[config.mk]
export PLATFORM = ihp-sg13g2
export DESIGN_NAME = serial_seq_ctrl
export DESIGN_NICKNAME = d
export VERILOG_FILES = /design/src/rtl/serial_seq_pkg.sv /design/src/rtl/serial_seq_cnt.sv /design/src/rtl/serial_seq_ctrl.sv
export SDC_FILE = /design/constraint.sdc
export NUM_CORES = 1
export LEC_CHECK = 0
export BUFFER_PORTS_ARGS = -buffer_cell sg13g2_buf_4
export CAP_MARGIN = 10
export CORE_ASPECT_RATIO = 0.75
export CORE_MARGIN = 20
export CORE_UTILIZATION = 50
export CTS_CLUSTER_DIAMETER = 100
export DETAILED_ROUTE_END_ITERATION = 16
export PLACE_DENSITY = 0.72
export SYNTH_ARGS = -nofsm -noshare
export SYNTH_HDL_FRONTEND = slang
export SYNTH_HIERARCHICAL = 1
export SYNTH_SLANG_ARGS = --single-unit
[constraint.sdc]
create_clock -name clk -period 1.4 [get_ports clk]
set_input_delay 0.07 -clock clk [delete_from_list [all_inputs] [get_ports clk]]
set_output_delay 0.07 -clock clk [all_outputs]
set_load 0.1 [all_outputs]
[src/rtl/serial_seq_pkg.sv]
// Shared types and helpers for the serial sequencer.
package serial_seq_pkg;

    // Upper bound on pattern length supported by the sequencer.
    localparam int SEQ_MAX_WIDTH = 32;

    // Sequencer control states.
    typedef enum logic [2:0] {
        IDLE  = 3'd0,
        CLR   = 3'd1,
        RUN   = 3'd2,
        DRAIN = 3'd3,
        DONE  = 3'd4
    } seq_state_t;

    // Mask with the low n bits set; n at or above the maximum width gives all ones.
    function automatic logic [SEQ_MAX_WIDTH-1:0] low_mask(input int n);
        if (n >= SEQ_MAX_WIDTH)
            return '1;
        else
            return (SEQ_MAX_WIDTH'(1) << n) - SEQ_MAX_WIDTH'(1);
    endfunction

endpackage

[src/rtl/serial_seq_cnt.sv]
// Bit counter shared by the shift-out and capture indexing of the sequencer.
// cnt is the index of the pattern bit currently driven to the FSM; last flags
// the final bit of the run.
module serial_seq_cnt #(
    parameter int LEN_W = 4
) (
    input  logic             clk,
    input  logic             rst_n,
    input  logic             clr,
    input  logic             en,
    input  logic [LEN_W-1:0] len,
    output logic [LEN_W-1:0] cnt,
    output logic             last
);

    // Counter register: clear on a new run, advance while enabled.
    // NOTE: sequential state uses non-blocking assignments so every flop
    // samples the pre-edge values, independent of block evaluation order.
    always_ff @(posedge clk or negedge rst_n) begin
        if (!rst_n)
            cnt <= '0;
        else if (clr)
            cnt <= '0;
        else if (en)
            cnt <= cnt + LEN_W'(1);
    end

    assign last = (cnt == len - LEN_W'(1));

endmodule

[src/rtl/serial_seq_ctrl.sv]
// Serial-input FSM sequencer: accepts a pattern, resets the attached FSM for
// one cycle, shifts the pattern out LSB first and captures the Moore output
// one cycle behind each bit into an index-addressed response word.
// Optional build macro SERIAL_SEQ_COMPARE_EN adds an expected-response compare
// (ports expected, mismatch, err_cnt).
module serial_seq_ctrl
    import serial_seq_pkg::*;
#(
    parameter int WIDTH = 8,
    parameter int LEN_W = $clog2(WIDTH + 1)
) (
    input  logic             clk,
    input  logic             rst_n,
    input  logic             start,
    input  logic [WIDTH-1:0] pattern,
    input  logic [LEN_W-1:0] len,
`ifdef SERIAL_SEQ_COMPARE_EN
    input  logic [WIDTH-1:0] expected,
    output logic             mismatch,
    output logic [7:0]       err_cnt,
`endif
    output logic             ready,
    output logic             busy,
    output logic             done,
    output logic [WIDTH-1:0] resp,
    output logic             fsm_in,
    output logic             fsm_rst_n,
    input  logic             fsm_out
);

    seq_state_t       state;
    logic [WIDTH-1:0] pat_q;
    logic [LEN_W-1:0] len_q;
    logic [LEN_W-1:0] len_eff;
    logic [LEN_W-1:0] cnt;
    logic [LEN_W-1:0] cnt_nxt;
    logic [LEN_W-1:0] cap_idx;
    logic [WIDTH-1:0] resp_nxt;
    logic             last;
    logic             accept;
    logic             cnt_en;
    logic             next_bit;

    // Oversized requests are clamped to the register width.
    assign len_eff = (len > LEN_W'(WIDTH)) ? LEN_W'(WIDTH) : len;
    assign accept  = start && ready;
    assign cnt_en  = (state == RUN) && !last;
    assign cnt_nxt = cnt + LEN_W'(1);
    // Pattern bit for the next RUN cycle; a mask test avoids an oversized index.
    assign next_bit = |(pat_q & (WIDTH'(1) << cnt_nxt));

    serial_seq_cnt #(
        .LEN_W (LEN_W)
    ) u_cnt (
        .clk   (clk),
        .rst_n (rst_n),
        .clr   (accept),
        .en    (cnt_en),
        .len   (len_q),
        .cnt   (cnt),
        .last  (last)
    );

    // Next response word: cleared on accept, one bit written per capture.
    // The counter holds at len-1 during DRAIN, so DRAIN captures at cnt while
    // RUN captures the previous bit at cnt-1.
    always_comb begin
        // NOTE: every combinational output gets a default first so no path
        // leaves it unassigned and no latch is inferred.
        resp_nxt = resp;
        cap_idx  = cnt;
        if (accept) begin
            resp_nxt = '0;
        end else if ((state == RUN && cnt != '0) || state == DRAIN) begin
            cap_idx  = (state == RUN) ? cnt - LEN_W'(1) : cnt;
            resp_nxt = (resp & ~(WIDTH'(1) << cap_idx))
                     | ({{(WIDTH-1){1'b0}}, fsm_out} << cap_idx);
        end
    end

    // Control FSM with registered handshake and FSM-drive outputs.
    always_ff @(posedge clk or negedge rst_n) begin
        if (!rst_n) begin
            state     <= IDLE;
            ready     <= 1'b0;
            busy      <= 1'b0;
            done      <= 1'b0;
            resp      <= '0;
            fsm_in    <= 1'b0;
            fsm_rst_n <= 1'b0;
            pat_q     <= '0;
            len_q     <= '0;
        end else begin
            resp <= resp_nxt;
            done <= 1'b0;
            case (state)
                IDLE: begin
                    ready     <= 1'b1;
                    fsm_rst_n <= 1'b1;
                    fsm_in    <= 1'b0;
                    if (accept) begin
                        pat_q <= pattern;
                        len_q <= len_eff;
                        ready <= 1'b0;
                        if (len_eff == '0) begin
                            // Empty run: report completion with an all-zero response.
                            state <= DONE;
                            done  <= 1'b1;
                        end else begin
                            state     <= CLR;
                            busy      <= 1'b1;
                            fsm_rst_n <= 1'b0;
                        end
                    end
                end
                CLR: begin
                    state     <= RUN;
                    fsm_rst_n <= 1'b1;
                    fsm_in    <= pat_q[0];
                end
                RUN: begin
                    if (last) begin
                        state  <= DRAIN;
                        fsm_in <= 1'b0;
                    end else begin
                        fsm_in <= next_bit;
                    end
                end
                DRAIN: begin
                    state <= DONE;
                    done  <= 1'b1;
                    busy  <= 1'b0;
                end
                DONE: begin
                    state <= IDLE;
                    ready <= 1'b1;
                end
                default: begin
                    state <= IDLE;
                end
            endcase
        end
    end

`ifdef SERIAL_SEQ_COMPARE_EN
    logic [WIDTH-1:0] exp_q;
    logic [WIDTH-1:0] len_mask;

    assign len_mask = WIDTH'(low_mask(int'(len_q)));

    // Compare the final response against the expected word when done is raised.
    always_ff @(posedge clk or negedge rst_n) begin
        if (!rst_n) begin
            exp_q    <= '0;
            mismatch <= 1'b0;
            err_cnt  <= 8'd0;
        end else if (accept) begin
            exp_q    <= expected;
            mismatch <= 1'b0;
        end else if (state == DRAIN && |((resp_nxt ^ exp_q) & len_mask)) begin
            mismatch <= 1'b1;
            if (err_cnt != 8'hFF)
                err_cnt <= err_cnt + 8'd1;
        end
    end
`endif

endmodule

==> results of run 1 <==
==> repair_timing <==
action	in CTS	in global routing
setup buffers	0	0
gates resized for setup	0	2
endpoints found under the setup margin	0	3
==> sequential cells by signal, indices dropped and copies added (netlist names), 3 cells and up <==
signal,flops
state,3
resp,8
len_q,4
u_cnt/cnt,4
pat_q,8
==> worst register-to-register path, stage by stage, from the launching register on <==
cell	delay, ns
dfrbpq_2	0.22
xor2_1	0.16
nor3_1	0.07
o21ai_1	0.10
a21oi_1	0.12
nor3_2	0.14
nand4_1	0.16
xor2_1	0.13
nor2_1	0.06
==> layout make-up <==
class                      instances  area, um2  area share, %
sequential                        32       1570           41.1
multi-input combinational        135       1500           39.3
timing repair buffer              50        570           14.9
clock buffer                       9        131           3.42
inverter                           9       49.0           1.28
==> synthesized netlist by cell type <==
cell type,number,area [um2]
and2_1,6,54.4
buf_8,2,47.2
buf_2,2,18.1
mux2_1,17,308
nand2b_2,1,14.5
inv_1,9,49.0
a22oi_1,5,54.2
and3_1,5,63.5
buf_16,2,90.7
dfrbpq_1,32,1570
a21oi_1,10,90.7
nor3_1,8,72.6
nand2b_1,1,9.07
buf_4,2,29.0
mux4_1,1,38.1
nand3_1,5,45.4
nand3b_1,1,12.7
a221oi_1,1,14.5
xnor2_1,4,58.1
nor4_1,3,32.7
buf_1,2,14.5
nor2b_1,11,99.8
xor2_1,5,72.6
nand2_1,11,79.8
nor2_1,18,131
and4_1,1,14.5
or4_1,1,14.5
nand4_1,4,43.5
a21o_1,1,12.7
nor3_2,2,32.7
and3_2,1,12.7
o21ai_1,12,109
==> power by group through the flow <==
stage	Sequential [W]	Clock, W	Combinational (W)
2_1_floorplan	0.00207	0	0.000969
3_5_place_dp	0.00185	0	0.00144
6_report	0.00184	0.000436	0.00146
5_1_grt	0.00187	0.000476	0.00158
3_3_place_gp	0.00184	0	0.00140
4_1_cts	0.00184	0.000445	0.00145
==> per-layer routing <==
layer	wire [um]	vias up	global-route usage [%]
Metal1	-	773	-
Metal2	2980	694	14.1
Metal3	2680	40	9.40
Metal4	173	0	0
Metal5	0	-	0
==> cell families after synthesis <==
| kind of cell | Yosys count | share of synthesized area, % |
|---|---|---|
| mux | 18 | 10.5 |
| flops | 32 | 47.4 |
| buf+inv | 19 | 7.52 |
| compound gates | 29 | 8.50 |
| simple gates | 79 | 22.2 |
| xor+xnor | 9 | 3.95 |
==> metrics by stage <==
step,total power [W],hold slack [ns],instance area [um2],instances
floorplan,0.00304,0.167,3310,186
global placement,0.00324,0.264,3680,226
detailed placement,0.00330,0.265,3680,226
CTS,0.00373,0.0396,3810,235
global route,0.00392,0.0287,3820,235
finish,0.00373,0.0476,3820,235
==> path summary, 6_finish.rpt <==
check	start	to	slack, ns	depth (start not counted)
worst max-delay path	u_cnt/cnt[2]	u_cnt/cnt[3]	0.13	8
worst min-delay path	rst_n	fsm_in	0.05	1
worst max register to register	u_cnt/cnt[2]	u_cnt/cnt[3]	0.13	8
worst min register to register	resp[6]	resp[6]	0.30	2
max in group asynchronous	rst_n	len_q[1]	0.95	3
min in group clk	pattern[0]	pat_q[0]	0.05	2
==> impl_metrics.toml, run 1 <==
[yosys]
synth_cell_type_count = 32
syn_area_um2 = 3310
synth_fp_nets = 202
yosys_warnings = 4
seq_area_frac_synth_pct = 47.4
synth-seq-cells = 32
syn_inst = 186
syn-mean-instance-area_um2 = 17.8

[worst_setup_path]
cp_common_cell = "xor2_1"
slowest_stage = "dfrbpq_2"
path_delay_family = "simple AND/OR/NAND/NOR gates"
crit_type = "register to register"
end_kind = "register"
crit_arrival_ns = 1.37
critical_path_buf_inv_count = 0
crit_fanout = 5
start_kind = "register"
cpPeakStageDelay_ns = 0.22
path_cells = "xor2_1 > nor3_1 > o21ai_1 > a21oi_1 > nor3_2 > nand4_1 > xor2_1 > nor2_1"
worstPathRequired_ns = 1.50

[timing]
drv_fanout = 0
finalHoldViolCount = 0
finalSetupViolCount = 0
post-route-min-period_ns = 1.27
rsz0062_at_grt = "no"
finalClockSkew_ns = 0.00485
worst_slack_ns = 0.126
tightest_slew_ns = 0.407
max_freq_mhz = 785
relSlewSlack_pct = 83.8
setup_tns_ns = 0
final_max_slew_viol_count = 0
min_period_over_period_pct = 91.0

[clock_tree]
cts_tree = "done"
cts_buffer_depth = 2
cts-root-buf = "buf_4"
htree_levels = 3
clock_sinks = 32
path_clk_slew_ns = 0.04
cts_made_buffers = 9
postCtsHoldBufs = 0
insertion_delay_ns = 0.21

[route]
first_iter_violations = 75
wirelength_um = 5830
avgViaCountPerCell = 6.41
detail_route.first_pass.iterations = 4
ant_nets = 0
vias = 1507
drc = 0
wl_per_cell_um = 24.8

[floorplanning]
start_util_pct = 55.0
die_w_um = 134
dieHeight_um = 110
die-area_um2 = 14800
ios = 29
n_tap_cell = 0
num_rows = 17
coreArea_um2 = 6010

[finish]
fin_nets = 253
drive_above_1_share_pct = 19.1
fin_util_pct = 63.5
fillerInstances = 308
layout_commonest_cell = "buf_4"
insertedDiodeCount = 0
layout_common_cells = "37 x buf_4, 31 x dfrbpq_1, 20 x buf_1"
area_delta_synth_final_pct = 15.4

[global_routing]
gr-usage-all-layers_pct = 5.74
grt_first_pass_wirelength_um = 9490
antenna_found_initial = 0
grt_pass1_vias = 1553
gr-total-overflow = 0
grt_max_degree = 9

[power]
leakagePower_nw = 159
netSwitchingPower_w = 0.00121
power.clock.fraction_pct = 11.7
power_density_nw_per_um2 = 976
combPwrFrac_pct = 39.1
pwr-share-seq_pct = 49.2
switching_share_pct = 32.3
internal_power_w = 0.00252
ir_drop_mv = 9.79

[placed_design]
dpl.hpwl_um = 4760
place_congestion = 0.511
portBuffers = 28
dp_slack_ns = 0.0808

[min_path]
hp-class = "input port to async pin"

[outcome]
status = "finished clean"

[run]
maxCapViolCount = 0
Note: power is estimated with default switching activity, not from simulation.
==> inputs of run 2 (changes only) <==
--- a/config.mk
+++ b/config.mk
@@ -5,6 +5,7 @@
 export SDC_FILE = /design/constraint.sdc
 export NUM_CORES = 1
 export LEC_CHECK = 0
+export ABC_AREA = 1
 export BUFFER_PORTS_ARGS = -buffer_cell sg13g2_buf_4
 export CAP_MARGIN = 10
 export CORE_ASPECT_RATIO = 0.75
==> impl_metrics.toml, run 2 <==
[worst_setup_path]
start_kind = "register"
crit_type = "register to register"
end_kind = "register"
crit_arrival_ns = 1.30
worstPathRequired_ns = 1.50
crit_fanout = 8

[floorplanning]
dieHeight_um = 110
die-area_um2 = 14700
coreArea_um2 = 5980
die_w_um = 134
num_rows = 17
ios = 29
n_tap_cell = 0
start_util_pct = 55.0

[finish]
fin_nets = 286
largest_registers = "pat_q: 8 flops, resp: 8 flops"
layout_common_cells = "63 x nand2_1, 37 x buf_4, 32 x dfrbpq_1"
insertedDiodeCount = 0
drive_above_1_share_pct = 24.3
fillerInstances = 314
area_delta_synth_final_pct = 17.7
regArea_um2 = 1570
multi_input_area_um2 = 1580
layout_commonest_cell = "nand2_1"

[clock_tree]
postCtsSetupBuffers = 0
htree_levels = 3
postCtsHoldBufs = 0
cts_buffer_depth = 2
clock_sinks = 32
cts_tree = "done"
path_clk_slew_ns = 0.04
cts-root-buf = "buf_4"
cts_made_buffers = 9
insertion_delay_ns = 0.22
post_cts_resized = 0

[timing]
drv_fanout = 0
min_period_over_period_pct = 85.7
finalSetupViolCount = 0
final_max_slew_viol_count = 0
max_freq_mhz = 834
finalHoldViolCount = 0
relSlewSlack_pct = 90.6
tightest_slew_ns = 0.235
finalClockSkew_ns = 0.00470
worst_slack_ns = 0.200
setup_tns_ns = 0
post-route-min-period_ns = 1.20
rsz0062_at_grt = "no"

[global_routing]
grt_first_pass_wirelength_um = 9390
gr-usage-all-layers_pct = 5.75
antenna_found_initial = 0
grt_max_degree = 9
grt_pass1_vias = 1580
gr-total-overflow = 0

[route]
avgViaCountPerCell = 5.63
wl_per_cell_um = 21.6
ant_nets = 0
detail_route.first_pass.iterations = 4
vias = 1508
drc = 0
first_iter_violations = 74
wirelength_um = 5780

[yosys]
synth.most_common_cell = "nand2_1"
synth_fp_nets = 240
syn_area_um2 = 3290
synthTopCellsByCount = "63 x nand2_1, 32 x dfrbpq_1, 20 x nand3_1"
syn_inst = 224
synth_cell_type_count = 25
synth_area_leaders = "dfrbpq_1 48%, nand2_1 14%, nand3_1 5.5%, mux2_1 4.4%, nor2_1 4.2%"
syn-mean-instance-area_um2 = 14.7
seq_area_frac_synth_pct = 47.6
yosys_warnings = 4
synth.largest_area_cell = "dfrbpq_1"
netlist.area_leader.share_pct = 47.6
synth_flop_cell = "dfrbpq_1"
synth-seq-cells = 32

[power]
fin_total_pwr_w = 0.00411
power_density_nw_per_um2 = 1060
ir_drop_mv = 9.72
leakagePower_nw = 153

[run]
maxCapViolCount = 0

[placed_design]
portBuffers = 28
dpl.hpwl_um = 4570
dp_slack_ns = 0.203
place_congestion = 0.490

[min_path]
hp-class = "input port to register"

[outcome]
status = "finished clean"
-- run 2: logic make-up (layout without fill, tap and decap cells) --
kind of cell | Yosys count | after routing | synth area share, %
compound gates | 13 | 13 | 4.02
buf+inv | 23 | 67 | 4.57
flops | 32 | 32 | 47.6
mux | 8 | 8 | 4.41
xor+xnor | 7 | 7 | 3.09
simple gates | 141 | 141 | 36.3
-- run 2: through the flow --
step / instances / hold WS [ns] / util (%) / instance area (um2)
2_1_floorplan: 224 / 0.167 / - / 3290
3_3_place_gp: 259 / 0.242 / 62.6 / 3740
3_5_place_dp: 259 / 0.244 / 62.6 / 3740
4_1_cts: 268 / 0.0114 / 64.7 / 3870
5_1_grt: 268 / 0.00908 / 64.8 / 3880
6_report: 268 / 0.0198 / 64.8 / 3880
-- run 2: worst paths after layout --
| check | start | to | slack [ns] | depth (start not counted) |
|---|---|---|---|---|
| setup / recovery | state[0] | pat_q[0] | 0.20 | 6 |
| hold / removal | len[1] | len_q[1] | 0.02 | 3 |
| setup reg to reg | state[0] | pat_q[0] | 0.20 | 6 |
| hold reg to reg | resp[1] | resp[1] | 0.29 | 2 |
| max in group asynchronous | rst_n | pat_q[5] | 1.04 | 2 |
| min in group asynchronous | rst_n | pat_q[6] | 0.06 | 1 |
-- run 2: layout make-up --
class                   instances  area share [%]
multi-input cells             169            40.7
flip-flops and latches         32            40.4
clock buffers                   9            3.37
inverters                      22            3.51
repair buffers                 36            12.0
-- run 2: worst max-delay path, stage by stage (launching register included) --
cell and delay [ns]:
dfrbpq_1 0.22, inv_4 0.05, nand2_1 0.08, nor2_1 0.15, nand2_1 0.17, buf_1 0.23
mux2_1 0.18
-- run 2: power breakdown --
group / internal (W) / switching (W)
clock network: 0.000234 / 0.000203
registers: 0.00173 / 0.000200
logic: 0.000633 / 0.00111
total: 0.00259 / 0.00151
-- run 2: layer usage --
layer / vias to the layer above / wire (um) / GRT usage (%)
Metal1: 828 / - / -
Metal2: 664 / 2870 / 13.5
Metal3: 16 / 2830 / 9.88
Metal4: 0 / 78 / 0
Metal5: - / 0 / 0
